--- config.mk ---
export PLATFORM = asap7
export DESIGN_NAME = sram_access_ctrl
export DESIGN_NICKNAME = d
export VERILOG_FILES = /design/src/rtl/sram_ctrl_pkg.sv /design/src/rtl/rr_arbiter.sv /design/src/rtl/sram_access_ctrl.sv
export SDC_FILE = /design/constraint.sdc
export NUM_CORES = 1
export LEC_CHECK = 0
export ABC_AREA = 0
export BUFFER_PORTS_ARGS = -buffer_cell BUFx3_ASAP7_75t_R
export CORE_MARGIN = 1
export CORE_UTILIZATION = 57
export CORNER = TC
export CTS_BUF_LIST = BUFx8_ASAP7_75t_R
export DETAILED_ROUTE_END_ITERATION = 10
export PLACE_DENSITY = 0.84
export SYNTH_ARGS = -nofsm -noshare
export SYNTH_HDL_FRONTEND = slang
export SYNTH_SLANG_ARGS = --single-unit
--- constraint.sdc ---
# times in ps, capacitances in fF
create_clock -name CLOCK -period 440 [get_ports CLOCK]
set_input_delay 88 -clock CLOCK [delete_from_list [all_inputs] [get_ports CLOCK]]
set_output_delay 88 -clock CLOCK [all_outputs]
set_load 0.5 [all_outputs]
--- src/rtl/sram_ctrl_pkg.sv ---
// rtl/sram_ctrl_pkg.sv - shared parameter defaults and FSM state encoding for the SRAM access controller
// Purpose: the defaults used by sram_access_ctrl and its access-sequencer state type.
// Ports:   none (package).
package sram_ctrl_pkg;

   localparam int DEF_ADDR_W  = 19;
   localparam int DEF_DATA_W  = 8;
   localparam int DEF_N_PORTS = 2;
   localparam int DEF_WRAP    = 0;

   typedef enum logic [2:0] {
      IDLE     = 3'd0,
      WR_SETUP = 3'd1,
      WR_PULSE = 3'd2,
      WR_DONE  = 3'd3,
      RD_ADDR  = 3'd4,
      RD_LATCH = 3'd5,
      RD_DONE  = 3'd6
   } state_t;

endpackage

--- src/rtl/rr_arbiter.sv ---
// rtl/rr_arbiter.sv - round-robin arbiter with one-hot grant and grant-qualified pointer
// Purpose: picks one of N requesters, searching from the index after the last grant.
// Ports:   clk, rst (sync active-high), en (grant allowed this cycle),
//          req[N] request vector, gnt[N] one-hot grant (combinational, zero when !en).
module rr_arbiter #(
   parameter int N = 3
) (
   input  logic         clk,
   input  logic         rst,
   input  logic         en,
   input  logic [N-1:0] req,
   output logic [N-1:0] gnt
);

   localparam int PTR_W = (N > 1) ? $clog2(N) : 1;
   localparam logic [N-1:0] ONE = 1;

   logic [PTR_W-1:0] ptr_q, ptr_d;

   always_comb begin
      int         idx;
      logic       found;
      logic [N-1:0] sh;
      idx   = 0;
      found = 1'b0;
      sh    = '0;
      gnt   = '0;
      ptr_d = ptr_q;
      for (int i = 0; i < N; i++) begin
         // Candidate index rotated so the search starts at the pointer.
         idx = int'(ptr_q) + i;
         if (idx >= N) idx = idx - N;
         sh = req >> idx;
         if (en && !found && sh[0]) begin
            found = 1'b1;
            gnt   = ONE << idx;
            ptr_d = (idx == N - 1) ? '0 : PTR_W'(idx + 1);
         end
      end
   end

   always_ff @(posedge clk) begin
      if (rst) ptr_q <= '0;
      else     ptr_q <= ptr_d;
   end

endmodule

--- src/rtl/sram_access_ctrl.sv ---
// rtl/sram_access_ctrl.sv - multi-port asynchronous SRAM access sequencer with auto-incrementing address
// Purpose: arbitrates N_PORTS write requesters and one pending read onto a single SRAM,
//          sequencing WE_n/OE_n/DQ_OE in fixed one-cycle states; all outputs registered.
// Ports:   CLOCK, RESET (sync active-high); WR_REQ/WR_DATA/WR_ACK per-port write handshake;
//          RD_REQ pulse, RD_DATA/RD_VALID read result; ADDR_LOAD/ADDR_LOAD_VAL address load;
//          SRAM_A, SRAM_DQ_OUT/IN, SRAM_DQ_OE, SRAM_WE_n, SRAM_OE_n pad side;
//          EMPTY, FULL, OVERFLOW (sticky), BUSY status.
module sram_access_ctrl
   import sram_ctrl_pkg::*;
#(
   parameter int ADDR_W  = DEF_ADDR_W,
   parameter int DATA_W  = DEF_DATA_W,
   parameter int N_PORTS = DEF_N_PORTS,
   parameter int WRAP    = DEF_WRAP
) (
   input  logic                      CLOCK,
   input  logic                      RESET,
   input  logic [N_PORTS-1:0]        WR_REQ,
   input  logic [N_PORTS*DATA_W-1:0] WR_DATA,
   output logic [N_PORTS-1:0]        WR_ACK,
   input  logic                      RD_REQ,
   output logic [DATA_W-1:0]         RD_DATA,
   output logic                      RD_VALID,
   input  logic                      ADDR_LOAD,
   input  logic [ADDR_W-1:0]         ADDR_LOAD_VAL,
   output logic [ADDR_W-1:0]         SRAM_A,
   output logic [DATA_W-1:0]         SRAM_DQ_OUT,
   input  logic [DATA_W-1:0]         SRAM_DQ_IN,
   output logic                      SRAM_DQ_OE,
   output logic                      SRAM_WE_n,
   output logic                      SRAM_OE_n,
   output logic                      EMPTY,
   output logic                      FULL,
   output logic                      OVERFLOW,
   output logic                      BUSY
);

   state_t              state_q, state_d;
   logic [ADDR_W-1:0]   addr_q, addr_d;
   logic [DATA_W-1:0]   dq_out_q, dq_out_d;
   logic [DATA_W-1:0]   rd_data_q, rd_data_d;
   logic [N_PORTS-1:0]  wr_sel_q, wr_sel_d;
   logic [N_PORTS-1:0]  wr_ack_q, wr_ack_d;
   logic                rd_pend_q, rd_pend_d;
   logic                rd_valid_q, rd_valid_d;
   logic                full_q, full_d;
   logic                ovf_q, ovf_d;
   logic                empty_q, empty_d;
   logic                busy_q, busy_d;
   logic                we_n_q, we_n_d;
   logic                oe_n_q, oe_n_d;
   logic                dq_oe_q, dq_oe_d;

   logic [N_PORTS:0]    arb_req, arb_gnt;
   logic                arb_en;

   // A fresh RD_REQ competes in the same cycle it arrives; the pending flag covers later cycles.
   assign arb_req = {rd_pend_q | RD_REQ, WR_REQ};
   // An address load in IDLE takes the cycle; any coincident request is granted next cycle.
   assign arb_en  = (state_q == IDLE) && !ADDR_LOAD;

   rr_arbiter #(.N(N_PORTS + 1)) u_arb (
      .clk (CLOCK),
      .rst (RESET),
      .en  (arb_en),
      .req (arb_req),
      .gnt (arb_gnt)
   );

   always_comb begin
      state_d   = state_q;
      addr_d    = addr_q;
      dq_out_d  = dq_out_q;
      rd_data_d = rd_data_q;
      wr_sel_d  = wr_sel_q;
      rd_pend_d = rd_pend_q;
      full_d    = full_q;
      ovf_d     = ovf_q;

      case (state_q)
         IDLE: begin
            if (ADDR_LOAD) begin
               addr_d = ADDR_LOAD_VAL;
               full_d = 1'b0;
               ovf_d  = 1'b0;
            end else if (arb_gnt[N_PORTS]) begin
               state_d   = RD_ADDR;
               rd_pend_d = 1'b0;
            end else if (|arb_gnt[N_PORTS-1:0]) begin
               wr_sel_d = arb_gnt[N_PORTS-1:0];
               for (int i = 0; i < N_PORTS; i++) begin
                  if (arb_gnt[i]) dq_out_d = WR_DATA[i*DATA_W +: DATA_W];
               end
               // A full, non-wrapping memory drops the write: straight to the ack state, no WE_n pulse.
               if (full_q) begin
                  state_d = WR_DONE;
                  ovf_d   = 1'b1;
               end else begin
                  state_d = WR_SETUP;
               end
            end
         end
         WR_SETUP: state_d = WR_PULSE;
         WR_PULSE: state_d = WR_DONE;
         RD_ADDR:  state_d = RD_LATCH;
         RD_LATCH: begin
            state_d   = RD_DONE;
            rd_data_d = SRAM_DQ_IN;
         end
         WR_DONE, RD_DONE: begin
            state_d = IDLE;
            // FULL is only ever set on leaving a DONE state, so it being set here means
            // the access happened at the saturated top address: leave the address alone.
            if (!full_q) begin
               if (&addr_q) begin
                  if (WRAP != 0) begin
                     addr_d = '0;
                     ovf_d  = 1'b1;
                  end else begin
                     full_d = 1'b1;
                  end
               end else begin
                  addr_d = addr_q + ADDR_W'(1);
               end
            end
         end
         default: state_d = IDLE;
      endcase

      // Only one read may be outstanding; repeats while pending are dropped.
      if (RD_REQ && !rd_pend_q && !arb_gnt[N_PORTS]) rd_pend_d = 1'b1;

      dq_oe_d    = (state_d == WR_SETUP) || (state_d == WR_PULSE) || (state_d == WR_DONE);
      we_n_d     = (state_d != WR_PULSE);
      oe_n_d     = !((state_d == RD_ADDR) || (state_d == RD_LATCH));
      busy_d     = (state_d != IDLE);
      wr_ack_d   = (state_d == WR_DONE) ? wr_sel_d : '0;
      rd_valid_d = (state_d == RD_DONE);
      empty_d    = (addr_d == '0) && !full_d;
   end

   always_ff @(posedge CLOCK) begin
      if (RESET) begin
         state_q    <= IDLE;
         addr_q     <= '0;
         dq_out_q   <= '0;
         rd_data_q  <= '0;
         wr_sel_q   <= '0;
         wr_ack_q   <= '0;
         rd_pend_q  <= 1'b0;
         rd_valid_q <= 1'b0;
         full_q     <= 1'b0;
         ovf_q      <= 1'b0;
         empty_q    <= 1'b1;
         busy_q     <= 1'b0;
         we_n_q     <= 1'b1;
         oe_n_q     <= 1'b1;
         dq_oe_q    <= 1'b0;
      end else begin
         state_q    <= state_d;
         addr_q     <= addr_d;
         dq_out_q   <= dq_out_d;
         rd_data_q  <= rd_data_d;
         wr_sel_q   <= wr_sel_d;
         wr_ack_q   <= wr_ack_d;
         rd_pend_q  <= rd_pend_d;
         rd_valid_q <= rd_valid_d;
         full_q     <= full_d;
         ovf_q      <= ovf_d;
         empty_q    <= empty_d;
         busy_q     <= busy_d;
         we_n_q     <= we_n_d;
         oe_n_q     <= oe_n_d;
         dq_oe_q    <= dq_oe_d;
      end
   end

   assign WR_ACK      = wr_ack_q;
   assign RD_DATA     = rd_data_q;
   assign RD_VALID    = rd_valid_q;
   assign SRAM_A      = addr_q;
   assign SRAM_DQ_OUT = dq_out_q;
   assign SRAM_DQ_OE  = dq_oe_q;
   assign SRAM_WE_n   = we_n_q;
   assign SRAM_OE_n   = oe_n_q;
   assign EMPTY       = empty_q;
   assign FULL        = full_q;
   assign OVERFLOW    = ovf_q;
   assign BUSY        = busy_q;

endmodule
Word level (Yosys, flattened, before mapping)
Index checks and enable logic that the tools add are counted.
- bits in registers: 53
- output and inout port bits: 45
- input bits: 49
- logic and storage cells: 132
- reduce and logical (&&, ||, !) cells: 35
- mux-type cells: 41
- bitwise logic cells: 4
- $add $sub $neg: 9
- shift-type cells: 6
- equality and inequality tests: 18
- order comparisons: 3
- operator list (kind ; count):
    $eq A32 B3 Y1 const B ; 3
    $mux W32 ; 3
    $shl A1 B32 Y3 const A ; 3
    $shr A3 B32 Y1 ; 3
    $ge A32 B3 Y1 const B ; 2
    $sub A32 B3 Y32 const B ; 2
    $mux W19 ; 3
    $pmux W19 S2 ; 1
    $mux W2 ; 11
    $add A19 B1 Y19 const B ; 1
    $logic_not A19 Y1 ; 1
    $reduce_and A19 Y1 ; 1
    $eq A3 B3 Y1 const B ; 6
    $mux W3 ; 6
    $mux W8 ; 2
    $pmux W3 S5 ; 1
    $mux W1 ; 13
    $eq A3 B2 Y1 const B ; 4
    $reduce_bool A2 Y1 ; 5
    $logic_and A1 B1 Y1 ; 9
    $logic_not A1 Y1 ; 7
    $add A2 B2 Y2 const B ; 3
    $eq A3 B1 Y1 const B ; 2
    $reduce_bool A3 Y1 ; 2
    16 further kinds ; 22

Depth between registers and ports, before layout
Gate-level depths: netlist of run 1.
- depth after elaboration: 21
- depth in mapped cells: 10
- mapped depth without buffers: 7

Modules after synthesis
Synthesis of run 1 repeated with hierarchy kept, for this count alone.
- cells, all modules: 394
- area, all modules: 47.166 µm²
- modules (own cells, without submodules) (module ; area an instance (µm²) ; cells an instance ; times used):
    sram_access_ctrl ; 44.061 ; 368 ; 1
    rr_arbiter ; 3.106 ; 26 ; 1

Worst setup path before layout of run 1
Ideal clock, no wire load.
- path type: reg2reg
- start: reg addr_q[2], in the netlist SRAM_A[2]
- end: reg empty_q, in the netlist EMPTY
- data arrival time: 357.0 ps
- setup time: 5.7 ps
- required time: 434.3 ps
- stages on the path, launching flop included: 9
- buffers on the path: 1
- clock period less this slack: 362.7 ps
- setup slack: 77.3 ps
- cells stage by stage: DFFHQNx1 OR4x1 BUFx6f OR4x1 OR4x2 OA211x2 AND5x1 AND4x1 AO21x2
- word-level cells in the longest chain between the ends: 6
- ends and longest elaborated chain (element ; line ; source):
    start, declared ; sram_access_ctrl.sv:39 ; logic [ADDR_W-1:0] addr_q, addr_d;
    start signal, assigned ; sram_access_ctrl.sv:161 ; addr_q <= addr_d;
    $add A19 B1 Y19 / $reduce_and A19 Y1 (equally long branches) ; sram_access_ctrl.sv:123, sram_access_ctrl.sv:115 ;
    $mux W19 / $mux W1 (equally long branches) ; sram_access_ctrl.sv:115 ; if (&addr_q) begin
    $mux W19 / $mux W1 (equally long branches) ; sram_access_ctrl.sv:114 ; if (!full_q) begin
    $pmux W19 S2 / $pmux W1 S2 (equally long branches) ; sram_access_ctrl.sv:80 ; case (state_q)
    $logic_not A19 Y1 / $logic_not A1 Y1 (equally long branches) ; sram_access_ctrl.sv:139 ; empty_d = (addr_d == '0) && !full_d;
    $logic_and A1 B1 Y1 (*) ; sram_access_ctrl.sv:139 ;
    end signal, assigned ; sram_access_ctrl.sv:170 ; empty_q <= empty_d;
    end, declared ; sram_access_ctrl.sv:48 ; logic empty_q, empty_d;
Mark *: on every way between the ends. The rest lies on a longest branch, timed or not.
A chain may end at the register's enable or synchronous reset.

Worst setup path in the final report of run 1
- start: reg u_arb.ptr_q[0]
- end: reg state_q[0]
- word-level cells in the longest chain between the ends: 18
- ends and longest elaborated chain (element ; line ; source):
    start, declared ; rr_arbiter.sv:18 ; logic [PTR_W-1:0] ptr_q, ptr_d;
    start signal, assigned ; rr_arbiter.sv:44 ; else ptr_q <= ptr_d;
    branches (longest 12 deep; another with $sub A32 B3 Y32) ; n/a ;
    $mux W3 (*) ; rr_arbiter.sv:34 ; if (en && !found && sh[0]) begin
    $reduce_or A2 Y1 ; sram_access_ctrl.sv:89 ; end else if (|arb_gnt[N_PORTS-1:0]) begin
    $mux W3 ; sram_access_ctrl.sv:89 ;
    $mux W3 (*) ; sram_access_ctrl.sv:86 ; end else if (arb_gnt[N_PORTS]) begin
    $mux W3 (*) ; sram_access_ctrl.sv:82 ; if (ADDR_LOAD) begin
    $pmux W3 S5 (*) ; sram_access_ctrl.sv:80 ;
    end signal, assigned ; sram_access_ctrl.sv:160 ; state_q <= state_d;
    end, declared ; sram_access_ctrl.sv:38 ; state_t state_q, state_d;
Mark *: on every way between the ends.

==> impl_metrics.json, run 1 <==
{
  "outcome": "finished clean",
  "grt_first_pass_wirelength_um": 1830,
  "critPathCaptureType": "flip-flop",
  "holdCritStartpoint": "ADDR_LOAD_VAL[2]",
  "r2r-end": "state_q[0]$_SDFF_PP0_",
  "n_antenna_cell": 0,
  "async_flop_share_pct": 0,
  "start_util_pct": 59.6,
  "reg2reg_slack_ps": 37,
  "ys_seq_area_share_pct": 29.9,
  "ys_seq_elements": 53,
  "post-route-drc-count": 0,
  "leakage_nw": 57.9,
  "wl_m3_um": 576,
  "firstDrtPassIters": 4,
  "clk_path_buf_depth": 2,
  "crit_type": "reg2reg",
  "power_density_nw_per_um2": 11200,
  "hold_viol_final": 0,
  "maxCapViolCount": 0,
  "dp.cells": 583,
  "routed.top_layer": "M5",
  "drtIter0Drc": 117,
  "worstMarginPinSlew_ps": 142,
  "timing.final.max_slew_violations": 0,
  "nets": 571,
  "worstHoldPathCells": 3,
  "final_util_pct": 71.1,
  "synth.avg_cell_area_um2": 0.117,
  "hpwlAfterDp_um": 875,
  "num_vias": 4418,
  "core_area_um2": 86.8,
  "worstSetupStartpointType": "flip-flop",
  "ir_worst_vdd_mv": 4.29,
  "syn_area_um2": 51.7,
  "min_path_type": "in2reg",
  "hold_end": "SRAM_A[2]$_SDFF_PP0_",
  "relSlewSlack_pct": 55.7,
  "place_ws_ps": 31.0,
  "cts_htree_levels": 2,
  "insertion_delay_ps": 51,
  "root_buffer": "BUFx8",
  "wire_per_inst_um": 1.94,
  "rows": 34,
  "fin_ws_ps": 36.8,
  "gp_congestion": 0.563,
  "route.m4.wl_um": 127,
  "cp.arrival_ps": 441,
  "grt_util_all_layers_pct": 10.3,
  "nFillCells": 470,
  "r2r_cells": 7,
  "m2_length_um": 394,
  "min_period_ps": 403,
  "tritoncts": "built",
  "cp.required_ps": 478,
  "yosys_warnings": 1,
  "routed_wl_um": 1150,
  "die_w_um": 11.5,
  "synth_top_cell_by_area": "DFFHQNx1",
  "yosysTopAreaCellShare_pct": 29.9,
  "area_growth_pct": 19.2,
  "numCtsBuffers": 5,
  "die_h_um": 11.5,
  "rsz0062_at_grt": "false",
  "clk_pin_slew_ps": 20,
  "slowest_stage": "DFFHQNx1",
  "gr-total-overflow": 0,
  "cpPeakStageDelay_ps": 72,
  "crit_chain": "INVx1, OR3x1, AOI211x1, AND4x1, NOR3x1, OA211x2, NOR2x1",
  "drive_above_1_share_pct": 35.9,
  "crit_buf_inv": 1,
  "timing.final.crit_share_pct": 91.6,
  "ctsHoldBuffers": 0,
  "ctsResizeCount": 0,
  "boundaryPins": 94,
  "drtAntennaViolNets": 0,
  "port_buffers": 93,
  "vias_per_cell": 7.48,
  "finClkSkew_ps": 3.82,
  "grt_pass1_vias": 3999,
  "clock_sinks": 53,
  "fin_setup_tns_ps": 0,
  "syn-instance-count": 442,
  "synth.distinct_cells": 42,
  "synth_top_cells_by_area": "DFFHQNx1 (30%), OR3x1 (6.1%), AND4x1 (5.9%)",
  "setup_viol": 0,
  "cts_setup_buffers": 0,
  "fmax_mhz": 2480,
  "worstReg2RegStart": "u_arb.ptr_q[0]$_SDFFE_PP0P_",
  "layout.cells.non_filler": 591,
  "critPathMaxFanout": 14,
  "die-area_um2": 133,
  "syn_nets": 491,
  "path_delay_family": "simple AND/OR/NAND/NOR gates",
  "grt_max_degree": 32,
  "synthFlopType": "DFFHQNx1"
}
==> stage by stage <==
stage	cell area, µm²	total power (W)	hold WS, ps
4_1_cts	61.7	0.000692	60.8
2_1_floorplan	51.7	0.000531	56.4
3_3_place_gp	60.4	0.000598	59.3
5_1_grt	61.7	0.000715	62.1
3_5_place_dp	60.4	0.000602	61.9
6_report	61.7	0.000692	59.8
==> worst max path at each step <==
stage                                startpoint                     to  cells past startpoint
floorplan                  SRAM_A[2]$_SDFF_PP0_       EMPTY$_SDFF_PP1_                      8
global placement                      WR_REQ[1]  state_q[0]$_SDFF_PP0_                      8
detailed placement                    WR_REQ[1]  state_q[0]$_SDFF_PP0_                      8
CTS                 u_arb.ptr_q[0]$_SDFFE_PP0P_  state_q[0]$_SDFF_PP0_                      7
global route        u_arb.ptr_q[0]$_SDFFE_PP0P_  state_q[0]$_SDFF_PP0_                      7
finish              u_arb.ptr_q[0]$_SDFFE_PP0P_  state_q[0]$_SDFF_PP0_                      7
==> cell families (layout without fill, tap and decap cells) <==
logic type | count (synthesis) | after routing | share of synthesized area [%]
simple gates | 195 | 195 | 35.5
compound gates | 95 | 95 | 22.1
buf+inv | 91 | 172 | 10.1
flops | 53 | 53 | 29.9
xor+xnor | 8 | 8 | 2.48
==> worst register-to-register path, stage delays in order (launching register included) <==
cell      delay, ps
DFFHQNx1         72
INVx1            53
OR3x1            50
AOI211x1         49
AND4x1           48
NOR3x1           48
OA211x2          61
NOR2x1           11
==> synthesized netlist by cell type (2+ instances only) <==
library cell and instances:
AND2x2 9, AND3x1 24, AND4x1 30, AND5x1 4, AO21x1 18, AO221x1 2, AO31x2 2, AOI211x1 2
AOI21x1 14, AOI22x1 5, BUFx2 21, BUFx3 7, BUFx4f 2, DFFHQNx1 53, INVx1 59, NAND2x1 28
NOR2x1 29, NOR3x1 5, OA211x2 25, OA21x2 10, OAI21x1 7, OR2x2 11, OR3x1 36, OR4x1 11
OR4x2 2, OR5x1 4, XNOR2x2 7
==> flip-flops by register name, indices dropped and copies added (netlist names) <==
signal and flops:
SRAM_DQ_OUT 8, SRAM_A 19, FULL 1, BUSY 1, SRAM_DQ_OE 1, EMPTY 1
SRAM_OE_n 1, RD_VALID 1, u_arb.ptr_q 2, rd_pend_q 1, wr_sel_q 2, RD_DATA 8
state_q 3, OVERFLOW 1, SRAM_WE_n 1, WR_ACK 2
==> layout make-up <==
| class | instances | area, µm² | share of cell area (%) |
|---|---|---|---|
| Multi-Input combinational cell | 298 | 31.1 | 50.4 |
| Clock inverter | 3 | 0.452 | 0.733 |
| Inverter | 60 | 2.68 | 4.35 |
| Sequential cell | 53 | 15.5 | 25.1 |
| Clock buffer | 5 | 0.875 | 1.42 |
| Tap cell | 68 | 1.98 | 3.21 |
| Timing Repair Buffer | 104 | 9.16 | 14.8 |
==> cells in the final DEF, fill, tap and decap left out, types with 14 or more instances in the layout <==
cell and instances:
AND3x1 24, AND4x1 30, AO21x1 18, AOI21x1 14, BUFx3 103, DFFHQNx1 53, INVx1 59, NAND2x1 28
NOR2x1 29, OA211x2 25, OR3x1 36
==> routing by layer <==
| metal | up-vias | global-route usage, % |
|---|---|---|
| M1 | 1720 | - |
| M2 | 2310 | 21.8 |
| M3 | 327 | 21.6 |
| M4 | 61 | 3.32 |
| M5 | 0 | 3.09 |
| M6 | 0 | 0 |
| M7 | - | 0 |
==> power by group <==
group / total [W] / switching, W / internal, W / leakage (nW)
clock network: 0.0000932 / 0.0000510 / 0.0000422 / 1.46
registers: 0.000231 / 0.0000300 / 0.000201 / 11.8
logic: 0.000367 / 0.000188 / 0.000179 / 44.6
Power figures use the tool's default switching activity.
==> run 2: changes to the inputs <==
HOLD_SLACK_MARGIN = 12.0   (was unset)
SETUP_SLACK_MARGIN = 50.0   (was unset)
SLEW_MARGIN = 20   (was unset)
==> run 2 against run 1 <==
Sequential cell count stayed put. Critical path type unchanged. Largest power group unchanged. Clock power about the same. Final cell count increased by 0.68%.
==> impl_metrics.json, run 2 (synthesis results as in run 1) <==
{
  "cp.required_ps": 481,
  "insertion_delay_ps": 51,
  "min_path_type": "in2reg",
  "drtIter0Drc": 115,
  "nets": 575,
  "fin_setup_tns_ps": 0,
  "reg2reg_slack_ps": 62,
  "wire_per_inst_um": 1.94,
  "maxCapViolCount": 0,
  "die-area_um2": 133,
  "firstDrtPassIters": 3,
  "fmax_mhz": 2640,
  "cts_htree_levels": 2,
  "worstSetupStartpoint": "state_q[0]$_SDFF_PP0_",
  "drive_above_1_share_pct": 37.0,
  "m3_usage_pct": 21.5,
  "die_h_um": 11.5,
  "critPathCapture": "state_q[0]$_SDFF_PP0_",
  "timing.final.max_slew_violations": 0,
  "largest_register_ffs": 19,
  "gp_congestion": 0.563,
  "vias_per_cell": 7.47,
  "layout_commonest_cell": "BUFx3",
  "num_vias": 4445,
  "critPathCaptureType": "flip-flop",
  "r2r_cells": 8,
  "final_cell_mix": "BUFx3 (107), INVx1 (58), DFFHQNx1 (52)",
  "leakage_nw": 58.7,
  "boundaryPins": 94,
  "rows": 34,
  "port_buffers": 93,
  "finClkSkew_ps": 3.58,
  "cpPeakStageDelay_ps": 67,
  "ir_worst_vdd_mv": 4.34,
  "core_area_um2": 86.8,
  "worstMarginPinSlew_ps": 142,
  "nFillCells": 468,
  "busiest_layer": "M2",
  "hpwlAfterDp_um": 875,
  "crit_chain": "BUFx3, NAND2x1, OR3x1, AOI211x1, AND4x1, NOR3x1, OA211x2, NOR2x1",
  "timing.final.crit_share_pct": 86.0,
  "worstReg2RegStart": "state_q[0]$_SDFF_PP0_",
  "fin_ws_ps": 61.7,
  "min_period_ps": 378,
  "r2r-end": "state_q[0]$_SDFF_PP0_",
  "place_ws_ps": 31.0,
  "grt_max_degree": 32,
  "crit_type": "reg2reg",
  "hold_viol_final": 0,
  "relSlewSlack_pct": 55.6,
  "m2_usage_pct": 21.9,
  "worstSetupStartpointType": "flip-flop",
  "crit_buf_inv": 1,
  "power_w": 0.000697,
  "n_antenna_cell": 0,
  "gr-total-overflow": 0,
  "slowest_stage": "DFFHQNx1",
  "post-route-drc-count": 0,
  "path_depth": 8,
  "outcome": "finished clean",
  "setup_viol": 0,
  "root_buffer": "BUFx8",
  "ctsHoldBuffers": 0,
  "use_m4_pct": 3.29,
  "area_growth_pct": 20.1,
  "numCtsBuffers": 5,
  "tritoncts": "built",
  "cp.arrival_ps": 419,
  "routed_wl_um": 1150,
  "clk_pin_slew_ps": 22,
  "start_util_pct": 59.6,
  "die_w_um": 11.5,
  "grt_pass1_vias": 4006,
  "grt_util_all_layers_pct": 10.3,
  "drtAntennaViolNets": 0,
  "clk_path_buf_depth": 2,
  "critPathMaxFanout": 13,
  "rsz0062_at_grt": "true",
  "clock_sinks": 53,
  "grt_first_pass_wirelength_um": 1840,
  "power_density_nw_per_um2": 11200,
  "path_delay_family": "simple AND/OR/NAND/NOR gates"
}
==> run 2: cell types whose count changed in the layout (fill, tap and decap cells not counted) <==
| cell | previous run | this run |
|---|---|---|
| NAND2x1 | 28 | 27 |
| BUFx3 | 103 | 107 |
| NAND2x2 | 0 | 1 |
| INVx1 | 59 | 58 |
| DFFHQNx1 | 53 | 52 |
| INVx2 | 1 | 2 |
| DFFHQNx2 | 0 | 1 |
==> run 2: final cells by class <==
type	instances	area, µm²	area share (%)
multi-input cells	298	31.1	50.1
flip-flops and latches	53	15.5	24.9
repair buffers	108	9.51	15.3
inverters	60	2.70	4.34
well taps	68	1.98	3.19
clock buffers	5	0.875	1.41
clock inverters	3	0.452	0.728
==> run 2: how the worst min path moves through the flow <==
stage	end	cells past startpoint	startpoint
after floorplan	OVERFLOW$_SDFFE_PP0P_	1	OVERFLOW$_SDFFE_PP0P_
after global placement	OVERFLOW$_SDFFE_PP0P_	1	OVERFLOW$_SDFFE_PP0P_
after detailed placement	OVERFLOW$_SDFFE_PP0P_	1	OVERFLOW$_SDFFE_PP0P_
after CTS	SRAM_A[2]$_SDFF_PP0_	3	ADDR_LOAD_VAL[2]
after global routing	SRAM_A[2]$_SDFF_PP0_	3	ADDR_LOAD_VAL[2]
final	SRAM_A[2]$_SDFF_PP0_	3	ADDR_LOAD_VAL[2]
==> run 2: metrics by stage <==
| stage | hold slack (ps) | std cells | instance area (µm²) | utilization (%) |
|---|---|---|---|---|
| floorplan | 56.4 | 442 | 51.7 | - |
| global placement | 59.3 | 583 | 60.4 | 69.6 |
| global route | 59.2 | 595 | 62.1 | 71.6 |
| detailed placement | 61.9 | 583 | 60.4 | 69.6 |
| CTS | 60.8 | 592 | 61.8 | 71.2 |
| finish | 56.8 | 595 | 62.1 | 71.6 |
==> run 2: repair_timing <==
action                                  CTS  global route
pin swaps                                 1             2
resized for setup                         1             2
setup buffers                             1             3
endpoints found under the setup margin    2             8
==> run 2: worst register-to-register path, delay by kind of cell (launching register included) <==
family,cells,stage delay (ps)
and+or+nand+nor,5,165
AOI/OAI and AO/OA,2,102
DFF,1,67
buffers and inverters,1,34
==> run 2: per-layer routing <==
layer  share of wire, %  wire (µm)  up-vias
M7                    0          0        -
M6                    0          0        0
M5                  4.5         52        0
M4                   11        129       62
M3                   49        569      339
M2                   35        401     2316
M1                    -          -     1728
==> run 2: power breakdown <==
part / internal, W / leakage, nW / switching [W] / total [W]
clock: 0.0000422 / 1.46 / 0.0000507 / 0.0000930
combinational: 0.000182 / 45.4 / 0.000191 / 0.000373
sequential: 0.000201 / 11.8 / 0.0000301 / 0.000231
total: 0.000426 / 58.7 / 0.000272 / 0.000697
==> run 3: changes to the inputs <==
CAP_MARGIN = 0   (was unset)
REMOVE_ABC_BUFFERS = 1   (was unset)
==> run 3 against run 2 <==
Non-clock buffer count grew 5. Clock power up 5.3%. Power increased by 0.87%. Register-to-register slack hardly changed. Maximum frequency barely moved. Critical path type unchanged. Critical endpoint is now EMPTY$_SDFF_PP1_.
==> impl_metrics.json, run 3 (synthesis results as in run 1) <==
{
  "outcome": "finished clean",
  "largest_register_ffs": 19,
  "seq_area_um2": 15.5,
  "post-route-drc-count": 0,
  "critPathMaxFanout": 8,
  "p_sw_share_pct": 38.2,
  "hold_end": "SRAM_A[2]$_SDFF_PP0_",
  "min_path_type": "in2reg",
  "power_w": 0.000703,
  "start_util_pct": 59.6,
  "maxCapViolCount": 0,
  "place_area_um2": 60.4,
  "setup_viol": 0,
  "die-area_um2": 133,
  "drtIter0Drc": 143,
  "worstReg2RegStart": "SRAM_A[7]$_SDFF_PP0_",
  "core_area_um2": 86.8,
  "r2r_cells": 7,
  "reg2reg_slack_ps": 62,
  "vias_per_cell": 7.35,
  "cp.required_ps": 487,
  "port_buffers": 93,
  "die_h_um": 11.5,
  "worstHoldPathCells": 3,
  "rsz0062_at_grt": "false",
  "n_antenna_cell": 0,
  "cts_htree_levels": 2,
  "num_vias": 4410,
  "hold_viol_final": 0,
  "p_int_w": 0.000434,
  "routed_wl_um": 1170,
  "crit_type": "reg2reg",
  "seq_power_share_pct": 32.3,
  "ctsHoldBuffers": 0,
  "grt_first_pass_wirelength_um": 1880,
  "power_density_nw_per_um2": 11300,
  "p_switching_w": 0.000269,
  "drtAntennaViolNets": 0,
  "holdCritStartpoint": "ADDR_LOAD_VAL[2]",
  "relSlewSlack_pct": 56.3,
  "leakage_nw": 59.9,
  "clock_sinks": 53,
  "drive_above_1_share_pct": 37.6,
  "r2r-end": "EMPTY$_SDFF_PP1_",
  "grt_pass1_vias": 4174,
  "m2_length_um": 405,
  "p_comb_share_pct": 53.8,
  "grt_max_degree": 43,
  "grt_util_all_layers_pct": 10.5,
  "worstMarginPinSlew_ps": 140,
  "hpwlAfterDp_um": 879,
  "min_period_ps": 378,
  "critPathCaptureType": "flip-flop",
  "clk_path_buf_depth": 2,
  "gp_congestion": 0.568,
  "numCtsBuffers": 5,
  "nFillCells": 487,
  "boundaryPins": 94,
  "wire_per_inst_um": 1.95,
  "worst_hold_slack_ps": 57.9,
  "fmax_mhz": 2640,
  "gr-total-overflow": 0,
  "layout.cells.non_filler": 600,
  "area_growth_pct": 20.7,
  "cp.arrival_ps": 425,
  "ir_worst_vdd_mv": 3.43,
  "rows": 34,
  "power_frac_clock_pct": 13.9,
  "timing.final.crit_share_pct": 86.0,
  "firstDrtPassIters": 4,
  "tritoncts": "built",
  "route.m4.wl_um": 112,
  "nets": 580,
  "clk_pin_slew_ps": 19,
  "worstSetupStartpointType": "flip-flop",
  "final_cell_mix": "BUFx3 (111), INVx1 (59), DFFHQNx1 (52)",
  "root_buffer": "BUFx8",
  "multi_input_area_um2": 31.1,
  "layout_commonest_cell": "BUFx3",
  "die_w_um": 11.5,
  "dp.cells": 583,
  "finClkSkew_ps": 3.39,
  "postLayoutCellArea_um2": 62.5,
  "wl_m3_um": 593,
  "timing.final.max_slew_violations": 0,
  "insertion_delay_ps": 50
}
==> run 3: worst max-delay path, cell delays in order, from the launching register on <==
cell and delay (ps):
DFFHQNx1 66, OR5x2 75, OR4x1 50, OR4x2 63, OA211x2 51, AND5x1 27, AND4x1 17, AO21x2 23
==> run 3: layer usage <==
layer  up-vias  GRT usage (%)  part of all wire [%]
M1        1738              -                     -
M2        2270           22.2                    35
M3         335           22.5                    51
M4          67           2.72                   9.6
M5           0           3.74                   5.1
M6           0              0                     0
M7           -              0                     0
==> run 3: worst max path at each step <==
stage | start | to | cells after the start
6_report | SRAM_A[7]$_SDFF_PP0_ | EMPTY$_SDFF_PP1_ | 7
2_1_floorplan | state_q[1]$_SDFF_PP0_ | EMPTY$_SDFF_PP1_ | 7
3_3_place_gp | SRAM_A[8]$_SDFF_PP0_ | EMPTY$_SDFF_PP1_ | 7
4_1_cts | SRAM_A[8]$_SDFF_PP0_ | EMPTY$_SDFF_PP1_ | 7
3_5_place_dp | SRAM_A[8]$_SDFF_PP0_ | EMPTY$_SDFF_PP1_ | 7
5_1_grt | state_q[2]$_SDFF_PP0_ | EMPTY$_SDFF_PP1_ | 8
==> run 3: repair_timing <==
action	4_1_cts	5_1_grt
endpoints found under the setup margin	0	1
setup buffers	0	9
gates resized for setup	0	3
==> run 3: layout make-up <==
type	count	share of cell area [%]
clock buffers	6	1.68
clock inverters	2	0.257
multi-input cells	298	49.8
inverters	60	4.30
well taps	68	3.17
repair buffers	113	16.0
flip-flops and latches	53	24.8
==> run 3: power by group through the flow <==
stage	Sequential, W	Combinational (W)	Clock, W
after floorplan	0.000241	0.000270	0
after global placement	0.000233	0.000367	0
after detailed placement	0.000234	0.000370	0
after CTS	0.000228	0.000372	0.0000981
after global routing	0.000229	0.000396	0.000102
final	0.000227	0.000378	0.0000979
==> run 3: stage by stage <==
stage / TNS, ps / worst slack (ps) / util (%)
2_1_floorplan: -39.0 / -39.0 / -
3_3_place_gp: 0 / 58.4 / 69.6
3_5_place_dp: 0 / 56.2 / 69.6
4_1_cts: 0 / 51.5 / 71.0
5_1_grt: 0 / 54.7 / 72.0
6_report: 0 / 61.8 / 72.0
